### src/rtl/apb_crc_mc_pkg.sv
// Shared types, register offsets and CRC helper functions for the multi-channel APB CRC block.
package apb_crc_mc_pkg;

  localparam int MAX_CH = 8;
  localparam int CH_W   = 3;

  localparam logic [4:0] OFF_CTRL   = 5'h00;
  localparam logic [4:0] OFF_POLY   = 5'h04;
  localparam logic [4:0] OFF_INIT   = 5'h08;
  localparam logic [4:0] OFF_XOROUT = 5'h0C;
  localparam logic [4:0] OFF_DATA   = 5'h10;
  localparam logic [4:0] OFF_RESULT = 5'h14;
  localparam logic [4:0] OFF_STATUS = 5'h18;

  typedef struct packed {
    logic [CH_W-1:0] ch;
    logic [31:0]     data;
    logic [3:0]      strb;
  } fifo_entry_t;

  typedef enum logic [0:0] {
    IDLE = 1'b0,
    BYTE = 1'b1
  } engine_state_t;

  // Reverse the low 'width' bits of val; val must be zero above 'width'.
  function automatic logic [31:0] bitrev(input logic [31:0] val, input int unsigned width);
    logic [31:0] r;
    for (int i = 0; i < 32; i++) begin
      r[i] = val[31-i];
    end
    return r >> (32 - width);
  endfunction

  // One byte through the MSB-first shift register, with optional input reflection.
  function automatic logic [31:0] crc_byte_step(input logic [31:0] crc, input logic [31:0] poly,
                                                input logic [7:0] data, input logic refin,
                                                input int unsigned width);
    logic [31:0] c;
    logic [31:0] rev;
    logic [31:0] mask;
    logic [31:0] top;
    logic [7:0]  b;
    logic        fb;
    rev  = bitrev({24'd0, data}, 8);
    b    = refin ? rev[7:0] : data;
    mask = 32'hFFFF_FFFF >> (32 - width);
    top  = 32'd1 << (width - 1);
    c    = crc;
    for (int i = 7; i >= 0; i--) begin
      fb = (|(c & top)) ^ b[i];
      c  = ((c << 1) ^ (fb ? poly : 32'd0)) & mask;
    end
    return c;
  endfunction

endpackage

### src/rtl/apb_crc_mc_fifo.sv
// Shared data FIFO of fifo_entry_t; pop data appears on pop_data the cycle after pop.
module apb_crc_mc_fifo
  import apb_crc_mc_pkg::*;
#(
  parameter int DEPTH = 4
) (
  input  logic                   clk,
  input  logic                   rstn,
  input  logic                   push,
  input  fifo_entry_t            push_data,
  input  logic                   pop,
  output fifo_entry_t            pop_data,
  output logic                   full,
  output logic                   empty,
  output logic [$clog2(DEPTH):0] level
);

  localparam int AW = $clog2(DEPTH);

  fifo_entry_t   mem_r [DEPTH];
  logic [AW-1:0] wr_ptr_r;
  logic [AW-1:0] rd_ptr_r;
  logic [AW:0]   count_r;
  logic          push_ok_s;
  logic          pop_ok_s;

  assign full      = (count_r == (AW+1)'(DEPTH));
  assign empty     = (count_r == {(AW+1){1'b0}});
  assign level     = count_r;
  assign push_ok_s = push & ~full;
  assign pop_ok_s  = pop & ~empty;

  // Entry storage; contents are don't-care until written.
  always_ff @(posedge clk) begin
    if (push_ok_s) begin
      mem_r[wr_ptr_r] <= push_data;
    end
  end

  // Pointers, occupancy and the registered pop output.
  always_ff @(posedge clk or negedge rstn) begin
    if (!rstn) begin
      wr_ptr_r <= {AW{1'b0}};
      rd_ptr_r <= {AW{1'b0}};
      count_r  <= {(AW+1){1'b0}};
      pop_data <= '0;
    end else begin
      if (push_ok_s) begin
        wr_ptr_r <= wr_ptr_r + 1'b1;
      end
      if (pop_ok_s) begin
        rd_ptr_r <= rd_ptr_r + 1'b1;
        pop_data <= mem_r[rd_ptr_r];
      end
      case ({push_ok_s, pop_ok_s})
        2'b10:   count_r <= count_r + 1'b1;
        2'b01:   count_r <= count_r - 1'b1;
        default: count_r <= count_r;
      endcase
    end
  end

endmodule

### src/rtl/apb_crc_mc.sv
// Multi-channel APB CRC accelerator: per-channel CRC contexts fed from a shared byte-strobed FIFO.
module apb_crc_mc
  import apb_crc_mc_pkg::*;
#(
  parameter int DATA_WIDTH = 32,
  parameter int ADDR_WIDTH = 32,
  parameter int NUM_CH     = 4,
  parameter int CRC_WIDTH  = 32,
  parameter int FIFO_DEPTH = 4
) (
  input  logic                  clk,
  input  logic                  rstn,
  input  logic [ADDR_WIDTH-1:0] s_paddr,
  input  logic [DATA_WIDTH-1:0] s_pwdata,
  output logic [DATA_WIDTH-1:0] s_prdata,
  output logic                  s_pslverr,
  input  logic                  s_pwrite,
  input  logic                  s_psel,
  input  logic                  s_penable,
  output logic                  s_pready,
  input  logic [3:0]            s_pstrb
);

  localparam logic [31:0] CRC_MASK = 32'hFFFF_FFFF >> (32 - CRC_WIDTH);
  // One entry can sit in the engine on top of a full FIFO.
  localparam int          PW       = $clog2(FIFO_DEPTH + 2);
  localparam logic [PW-1:0] PEND_ONE = PW'(1);

  logic [31:0]   poly_r     [MAX_CH];
  logic [31:0]   init_r     [MAX_CH];
  logic [31:0]   xorout_r   [MAX_CH];
  logic [31:0]   crc_r      [MAX_CH];
  logic          refin_r    [MAX_CH];
  logic          refout_r   [MAX_CH];
  logic [PW-1:0] pending_r  [MAX_CH];

  logic              access_s, ch_ok_s, off_ok_s, is_cfg_s, err_s, stall_s, done_s, wr_ok_s;
  logic [CH_W-1:0]   ch_idx_s;
  logic [4:0]        off_s;
  logic              push_s, pop_s, fifo_full_s, fifo_empty_s;
  logic [$clog2(FIFO_DEPTH):0] fifo_level_unused_s;
  logic              addr_unused_s;
  fifo_entry_t       push_entry_s, cur_s;
  engine_state_t     state_r, state_nxt_s;
  logic [3:0]        done_mask_r, remain_s, onehot_s;
  logic [1:0]        byte_idx_s;
  logic              last_byte_s, eng_step_s, eng_done_s;
  logic [7:0]        byte_s;
  logic [31:0]       step_crc_s, result_s, rdata_s;
  logic [7:0]        pend_ext_s;

  assign access_s      = s_psel & s_penable;
  assign ch_idx_s      = s_paddr[7:5];
  assign off_s         = s_paddr[4:0];
  assign addr_unused_s = ^s_paddr[ADDR_WIDTH-1:8];
  assign ch_ok_s       = (int'(ch_idx_s) < NUM_CH);

  // Offset decode: which offsets exist and which are blocked while the channel is busy.
  always_comb begin
    off_ok_s = 1'b0;
    is_cfg_s = 1'b0;
    case (off_s)
      OFF_CTRL, OFF_POLY, OFF_INIT, OFF_XOROUT, OFF_RESULT: begin
        off_ok_s = 1'b1;
        is_cfg_s = 1'b1;
      end
      OFF_DATA, OFF_STATUS: begin
        off_ok_s = 1'b1;
        is_cfg_s = 1'b0;
      end
      default: begin
        off_ok_s = 1'b0;
        is_cfg_s = 1'b0;
      end
    endcase
  end

  assign err_s   = ~ch_ok_s | ~off_ok_s | (s_pwrite & ((off_s == OFF_RESULT) | (off_s == OFF_STATUS)));
  assign stall_s = ~err_s & ((is_cfg_s & (pending_r[ch_idx_s] != {PW{1'b0}})) |
                             (s_pwrite & (off_s == OFF_DATA) & (s_pstrb != 4'd0) & fifo_full_s));
  assign done_s  = access_s & ~stall_s;
  assign wr_ok_s = done_s & s_pwrite & ~err_s;
  assign push_s  = wr_ok_s & (off_s == OFF_DATA) & (s_pstrb != 4'd0);

  assign push_entry_s = '{ch: ch_idx_s, data: s_pwdata[31:0], strb: s_pstrb};

  apb_crc_mc_fifo #(.DEPTH(FIFO_DEPTH)) u_fifo (
    .clk       (clk),
    .rstn      (rstn),
    .push      (push_s),
    .push_data (push_entry_s),
    .pop       (pop_s),
    .pop_data  (cur_s),
    .full      (fifo_full_s),
    .empty     (fifo_empty_s),
    .level     (fifo_level_unused_s)
  );

  // Pick the lowest strobed byte not yet consumed from the current entry.
  always_comb begin
    remain_s = cur_s.strb & ~done_mask_r;
    casez (remain_s)
      4'b???1: byte_idx_s = 2'd0;
      4'b??10: byte_idx_s = 2'd1;
      4'b?100: byte_idx_s = 2'd2;
      4'b1000: byte_idx_s = 2'd3;
      default: byte_idx_s = 2'd0;
    endcase
    onehot_s    = 4'b0001 << byte_idx_s;
    last_byte_s = ((remain_s & ~onehot_s) == 4'd0);
  end

  // Engine next state; the entry stays on cur_s until the next pop, so BYTE reads it directly.
  always_comb begin
    state_nxt_s = state_r;
    pop_s       = 1'b0;
    case (state_r)
      IDLE: begin
        if (!fifo_empty_s) begin
          pop_s       = 1'b1;
          state_nxt_s = BYTE;
        end else begin
          pop_s       = 1'b0;
          state_nxt_s = IDLE;
        end
      end
      BYTE: begin
        if (last_byte_s) begin
          state_nxt_s = IDLE;
        end else begin
          state_nxt_s = BYTE;
        end
      end
      default: state_nxt_s = IDLE;
    endcase
  end

  assign eng_step_s = (state_r == BYTE);
  assign eng_done_s = eng_step_s & last_byte_s;
  assign byte_s     = cur_s.data[{byte_idx_s, 3'b000} +: 8];
  assign step_crc_s = crc_byte_step(crc_r[cur_s.ch], poly_r[cur_s.ch], byte_s,
                                    refin_r[cur_s.ch], CRC_WIDTH);

  // Engine state and the set of bytes already consumed from the current entry.
  always_ff @(posedge clk or negedge rstn) begin
    if (!rstn) begin
      state_r     <= IDLE;
      done_mask_r <= 4'd0;
    end else begin
      state_r <= state_nxt_s;
      if (eng_step_s && !last_byte_s) begin
        done_mask_r <= done_mask_r | onehot_s;
      end else begin
        done_mask_r <= 4'd0;
      end
    end
  end

  // Per-channel configuration, CRC state and pending counters.
  always_ff @(posedge clk or negedge rstn) begin
    if (!rstn) begin
      for (int c = 0; c < MAX_CH; c++) begin
        poly_r[c]    <= 32'd0;
        init_r[c]    <= 32'd0;
        xorout_r[c]  <= 32'd0;
        crc_r[c]     <= 32'd0;
        refin_r[c]   <= 1'b0;
        refout_r[c]  <= 1'b0;
        pending_r[c] <= {PW{1'b0}};
      end
    end else begin
      for (int c = 0; c < NUM_CH; c++) begin
        if (wr_ok_s && (int'(ch_idx_s) == c)) begin
          case (off_s)
            OFF_CTRL: begin
              refin_r[c]  <= s_pwdata[1];
              refout_r[c] <= s_pwdata[2];
              if (s_pwdata[0]) begin
                crc_r[c] <= init_r[c];
              end
            end
            OFF_POLY:   poly_r[c]   <= s_pwdata[31:0] & CRC_MASK;
            OFF_INIT:   init_r[c]   <= s_pwdata[31:0] & CRC_MASK;
            OFF_XOROUT: xorout_r[c] <= s_pwdata[31:0] & CRC_MASK;
            default: ;
          endcase
        end
        if (eng_step_s && (int'(cur_s.ch) == c)) begin
          crc_r[c] <= step_crc_s;
        end
        case ({push_s && (int'(ch_idx_s) == c), eng_done_s && (int'(cur_s.ch) == c)})
          2'b10:   pending_r[c] <= pending_r[c] + PEND_ONE;
          2'b01:   pending_r[c] <= pending_r[c] - PEND_ONE;
          default: pending_r[c] <= pending_r[c];
        endcase
      end
    end
  end

  assign result_s   = ((refout_r[ch_idx_s] ? bitrev(crc_r[ch_idx_s], CRC_WIDTH) : crc_r[ch_idx_s])
                       ^ xorout_r[ch_idx_s]) & CRC_MASK;
  assign pend_ext_s = 8'(pending_r[ch_idx_s]);

  // Read mux; data is only driven for a completing, error-free read.
  always_comb begin
    rdata_s = 32'd0;
    if (done_s && !err_s && !s_pwrite) begin
      case (off_s)
        OFF_CTRL:   rdata_s = {29'd0, refout_r[ch_idx_s], refin_r[ch_idx_s], 1'b0};
        OFF_POLY:   rdata_s = poly_r[ch_idx_s];
        OFF_INIT:   rdata_s = init_r[ch_idx_s];
        OFF_XOROUT: rdata_s = xorout_r[ch_idx_s];
        OFF_RESULT: rdata_s = result_s;
        OFF_STATUS: rdata_s = {24'd0, pend_ext_s[3:0], 3'd0, (pending_r[ch_idx_s] != {PW{1'b0}})};
        default:    rdata_s = 32'd0;
      endcase
    end else begin
      rdata_s = 32'd0;
    end
  end

  assign s_prdata  = DATA_WIDTH'(rdata_s);
  assign s_pready  = done_s;
  assign s_pslverr = done_s & err_s;

endmodule

### config.mk
export PLATFORM = ihp-sg13g2
export DESIGN_NAME = apb_crc_mc
export DESIGN_NICKNAME = d
export VERILOG_FILES = /design/src/rtl/apb_crc_mc_pkg.sv /design/src/rtl/apb_crc_mc_fifo.sv /design/src/rtl/apb_crc_mc.sv
export SDC_FILE = /design/constraint.sdc
export NUM_CORES = 2
export LEC_CHECK = 0
export ABC_AREA = 0
export ABC_CLOCK_PERIOD_IN_PS = 3400
export BUFFER_PORTS_ARGS = -buffer_cell sg13g2_buf_4
export CAP_MARGIN = 15
export CORE_UTILIZATION = 45
export DETAILED_ROUTE_END_ITERATION = 8
export MAX_ROUTING_LAYER = Metal4
export PLACE_DENSITY = 0.67
export SLEW_MARGIN = 20
export SYNTH_ARGS = -nofsm -noshare
export SYNTH_HDL_FRONTEND = slang
export SYNTH_SLANG_ARGS = --single-unit
### constraint.sdc
create_clock -name clk -period 3.4 [get_ports clk]
set_input_delay 0.34 -clock clk [delete_from_list [all_inputs] [get_ports clk]]
set_output_delay 0.34 -clock clk [all_outputs]
set_load 0.005 [all_outputs]
==> results.py <==
metrics = {
    "worst_setup_path": {
        "crit_type": "reg2reg",
        "critical_path.top_delay_family": "compound AO/OA/AOI/OAI gates",
        "path_max_fanout": 8,
        "worstSetupStartpointType": "flop",
        "reg2reg_from": "done_mask_r[0]",
        "critPathSlowestCell": "a221oi_1",
        "max_stage_delay_ns": 0.23,
        "critPathMostFrequentCell": "a221oi_1",
        "required_ns": 3.63,
        "rr_worst_depth": 26,
        "arrival_ns": 3.97,
        "r2r_setup_slack_ns": -0.34,
        "crit_buf_inv": 8,
        "cp-end-kind": "flop",
        "reg2reg_to": "crc_r[208]",
    },
    "synth": {
        "netlist_instances": 3703,
        "yosys_warnings": 1,
        "ys_ff_latch": 739,
        "synth_top_area_share_pct": 46.6,
        "ys_types": 36,
        "syn-cell-area_mm2": 0.0777,
        "yosys.area.top_type": "dfrbpq_1",
        "ys.flop_type": "dfrbpq_1",
        "ys_top_cells_by_area": "dfrbpq_1 (47%), mux2_1 (18%), mux4_1 (12%)",
        "ys_seq_area_share_pct": 46.6,
        "avgSynthCellArea_um2": 21.0,
    },
    "power": {
        "total_power_w": 0.0248,
        "power_density_mw_per_mm2": 276,
        "pwr-share-comb_pct": 19.9,
        "peakVddDrop_mv": 9.27,
        "swShare_pct": 20.4,
        "p_int_w": 0.0198,
        "p_leak_nw": 5690,
        "p_clk_share_pct": 30.0,
        "switching_power_w": 0.00508,
        "seq_power_share_pct": 50.1,
    },
    "route": {
        "drt-initial-drc-count": 1933,
        "firstDrtPassIters": 5,
        "routed_wl_um": 168000,
        "drc_errors": 0,
        "wl_metal3_um": 74900,
        "vias": 30600,
        "wl_metal4_um": 5800,
        "wl_per_cell_um": 37.5,
        "metal2_length_um": 87200,
        "vias_per_cell": 6.82,
        "antenna_left": 0,
    },
    "min_path": {
        "hold_depth": 2,
        "hp-start": "s_pwdata[9]",
        "hold_path.class": "in2reg",
        "worst_hold_path.endpoint": "u_fifo.mem_r[0][13]",
    },
    "clock_network": {
        "cts_buffers": 110,
        "cts_hold_buf": 0,
        "cts_tree": "built",
        "clockBufferDepth": 3,
        "cts-root-buf": "buf_16",
        "insertion_delay_ns": 0.36,
        "cts-htree-levels": 4,
        "clkSinkCount": 739,
        "path_clk_slew_ns": 0.02,
    },
    "timing": {
        "max_slew_margin_pct": 57.1,
        "rsz0062_at_grt": "true",
        "fmaxAchievable_mhz": 267,
        "fin_skew_ns": 0.0221,
        "period_needed_ns": 3.74,
        "whs_ns": 0.188,
        "slew_violations": 0,
        "finalCritPeriodShare_pct": 110,
        "setup_ws_ns": -0.340,
        "hold_viol_final": 0,
        "drv_fanout": 1,
        "setup_viol": 128,
        "tightestPinTransition_ns": 1.08,
    },
    "floorplan": {
        "start_util_pct": 45.5,
        "fp-row-count": 109,
        "die-area_mm2": 0.203,
        "die_w_um": 450,
        "die_y_um": 450,
        "n_tap_cell": 0,
        "core_area_mm2": 0.171,
        "io-pin-count": 107,
    },
    "place": {
        "portBuffers": 82,
        "placed_cells_incl_taps": 4281,
        "dpl.hpwl_um": 131000,
        "dp_slack_ns": -0.424,
        "globalplace.congestion": 0.602,
    },
    "status": {
        "status": "finished with violations",
        "violations": "fanout limit, setup timing",
    },
    "global_routing": {
        "track_usage_pct": 14.5,
        "grt_antenna_before_repair": 0,
        "grt_pass1_wl_um": 247000,
        "grt-ovfl-total": 0,
        "grt_max_degree": 17,
        "grt_pass1_vias": 31700,
    },
    "finish": {
        "instances_no_fill": 4478,
        "final_core_util_pct": 52.7,
        "num_antenna_cells": 0,
        "syn_to_final_growth_pct": 16.0,
        "final.fill_count": 8947,
        "drive_gt1_share_pct": 11.9,
        "fin_nets": 4549,
    },
    "job": {
        "drv_cap": 0,
    },
}
## state kept, by name, indices dropped and copies added, names as in the netlist
register / flops
init_r: 128
done_mask_r: 4
u_fifo.level: 3
refout_r: 4
crc_r: 128
u_fifo.pop_data: 39
u_fifo.rd_ptr_r: 2
poly_r: 128
eng_step_s: 1
u_fifo.wr_ptr_r: 2
pending_r: 12
refin_r: 4
u_fifo.mem_r: 156
xorout_r: 128
## cell families (layout without fill, tap and decap cells)
kind of cell | Yosys count | count (layout) | share of synthesized area, %
xor gates and xnor gates | 282 | 282 | 5.27
muxes | 1005 | 1005 | 29.8
buffers and inverters | 461 | 1081 | 4.64
and+or+nand+nor | 824 | 824 | 8.77
DFF | 739 | 739 | 46.6
other | 1 | 156 | 0.00934
AOI/OAI and AO/OA | 391 | 391 | 4.90
## cells in the mapped netlist (22+ instances only)
library cell	n
o21ai_1	157
nor4_1	30
xor2_1	91
nor2b_1	22
a221oi_1	32
nor2_1	296
mux4_1	246
nand2b_1	80
nand2_1	207
buf_1	392
and2_1	51
buf_2	24
xnor2_1	191
nor3_1	30
a21oi_1	156
a22oi_1	44
dfrbpq_1	739
mux2_1	759
nand3_1	43
inv_1	23
## cell usage in the layout (no fill, tap or decap), types with 8 or more instances in the layout
master / count
and3_1: 15
nor2b_1: 18
buf_8: 43
nor4_2: 16
xor2_1: 91
a21oi_2: 84
inv_1: 23
a221oi_1: 32
mux2_1: 759
mux4_1: 246
nor4_1: 16
a21oi_1: 72
buf_4: 118
o21ai_1: 157
nand2_1: 204
a22oi_1: 44
buf_2: 97
nand3_1: 43
buf_1: 678
and2_1: 51
nor2_2: 31
buf_16: 122
nand2b_1: 78
dfrbpq_1: 736
nor2_1: 283
xnor2_1: 191
nor3_1: 25
or2_1: 8
tiehi: 156
## worst max-delay path by stage
stage / depth (start not counted) / to / slack [ns] / from
final: 26 / crc_r[208] / -0.34 / done_mask_r[0]
after global routing: 26 / crc_r[208] / -0.57 / done_mask_r[0]
after CTS: 49 / pending_r[22] / -0.21 / done_mask_r[0]
after detailed placement: 23 / crc_r[172] / -0.42 / u_fifo.pop_data[3]
after global placement: 24 / crc_r[235] / -0.41 / u_fifo.pop_data[3]
after floorplan: 27 / crc_r[217] / -0.01 / u_fifo.pop_data[37]
## through the flow
| stage | setup TNS (ns) | area [µm²] |
|---|---|---|
| floorplan | -0.0936 | 78800 |
| detailed placement | -43.86 | 83000 |
| global route | -61.74 | 90100 |
| finish | -31.66 | 90100 |
| CTS | -18.98 | 89800 |
| global placement | -41.45 | 83000 |
## cell type report
| class | instances | area (µm²) | share of cell area [%] |
|---|---|---|---|
| flip-flops and latches | 739 | 36200 | 40.2 |
| inverters | 23 | 125 | 0.139 |
| repair buffers | 944 | 8890 | 9.87 |
| tie cells | 156 | 1130 | 1.26 |
| clock buffers | 114 | 5170 | 5.74 |
| multi-input cells | 2502 | 38600 | 42.8 |
## timing repair
action,in CTS,in global routing
cloned,0,0
setup endpoints to repair,128,144
pin swaps,92,64
resized for setup,126,74
setup buffers,88,23
## metal layers
| layer | GRT usage (%) | part of all wire, % |
|---|---|---|
| Metal2 | 25.4 | 52 |
| Metal3 | 17.1 | 45 |
| Metal4 | 0.401 | 3.5 |
| Metal5 | - | 0 |
## power by group through the flow
stage / registers [W] / clock network, W / logic (W)
after floorplan: 0.0124 / 0 / 0.00320
after global placement: 0.0125 / 0 / 0.00436
after detailed placement: 0.0125 / 0 / 0.00438
after CTS: 0.0124 / 0.00747 / 0.00480
after global routing: 0.0125 / 0.00777 / 0.00526
final: 0.0125 / 0.00745 / 0.00494
Note: power is estimated with default switching activity, not from simulation.
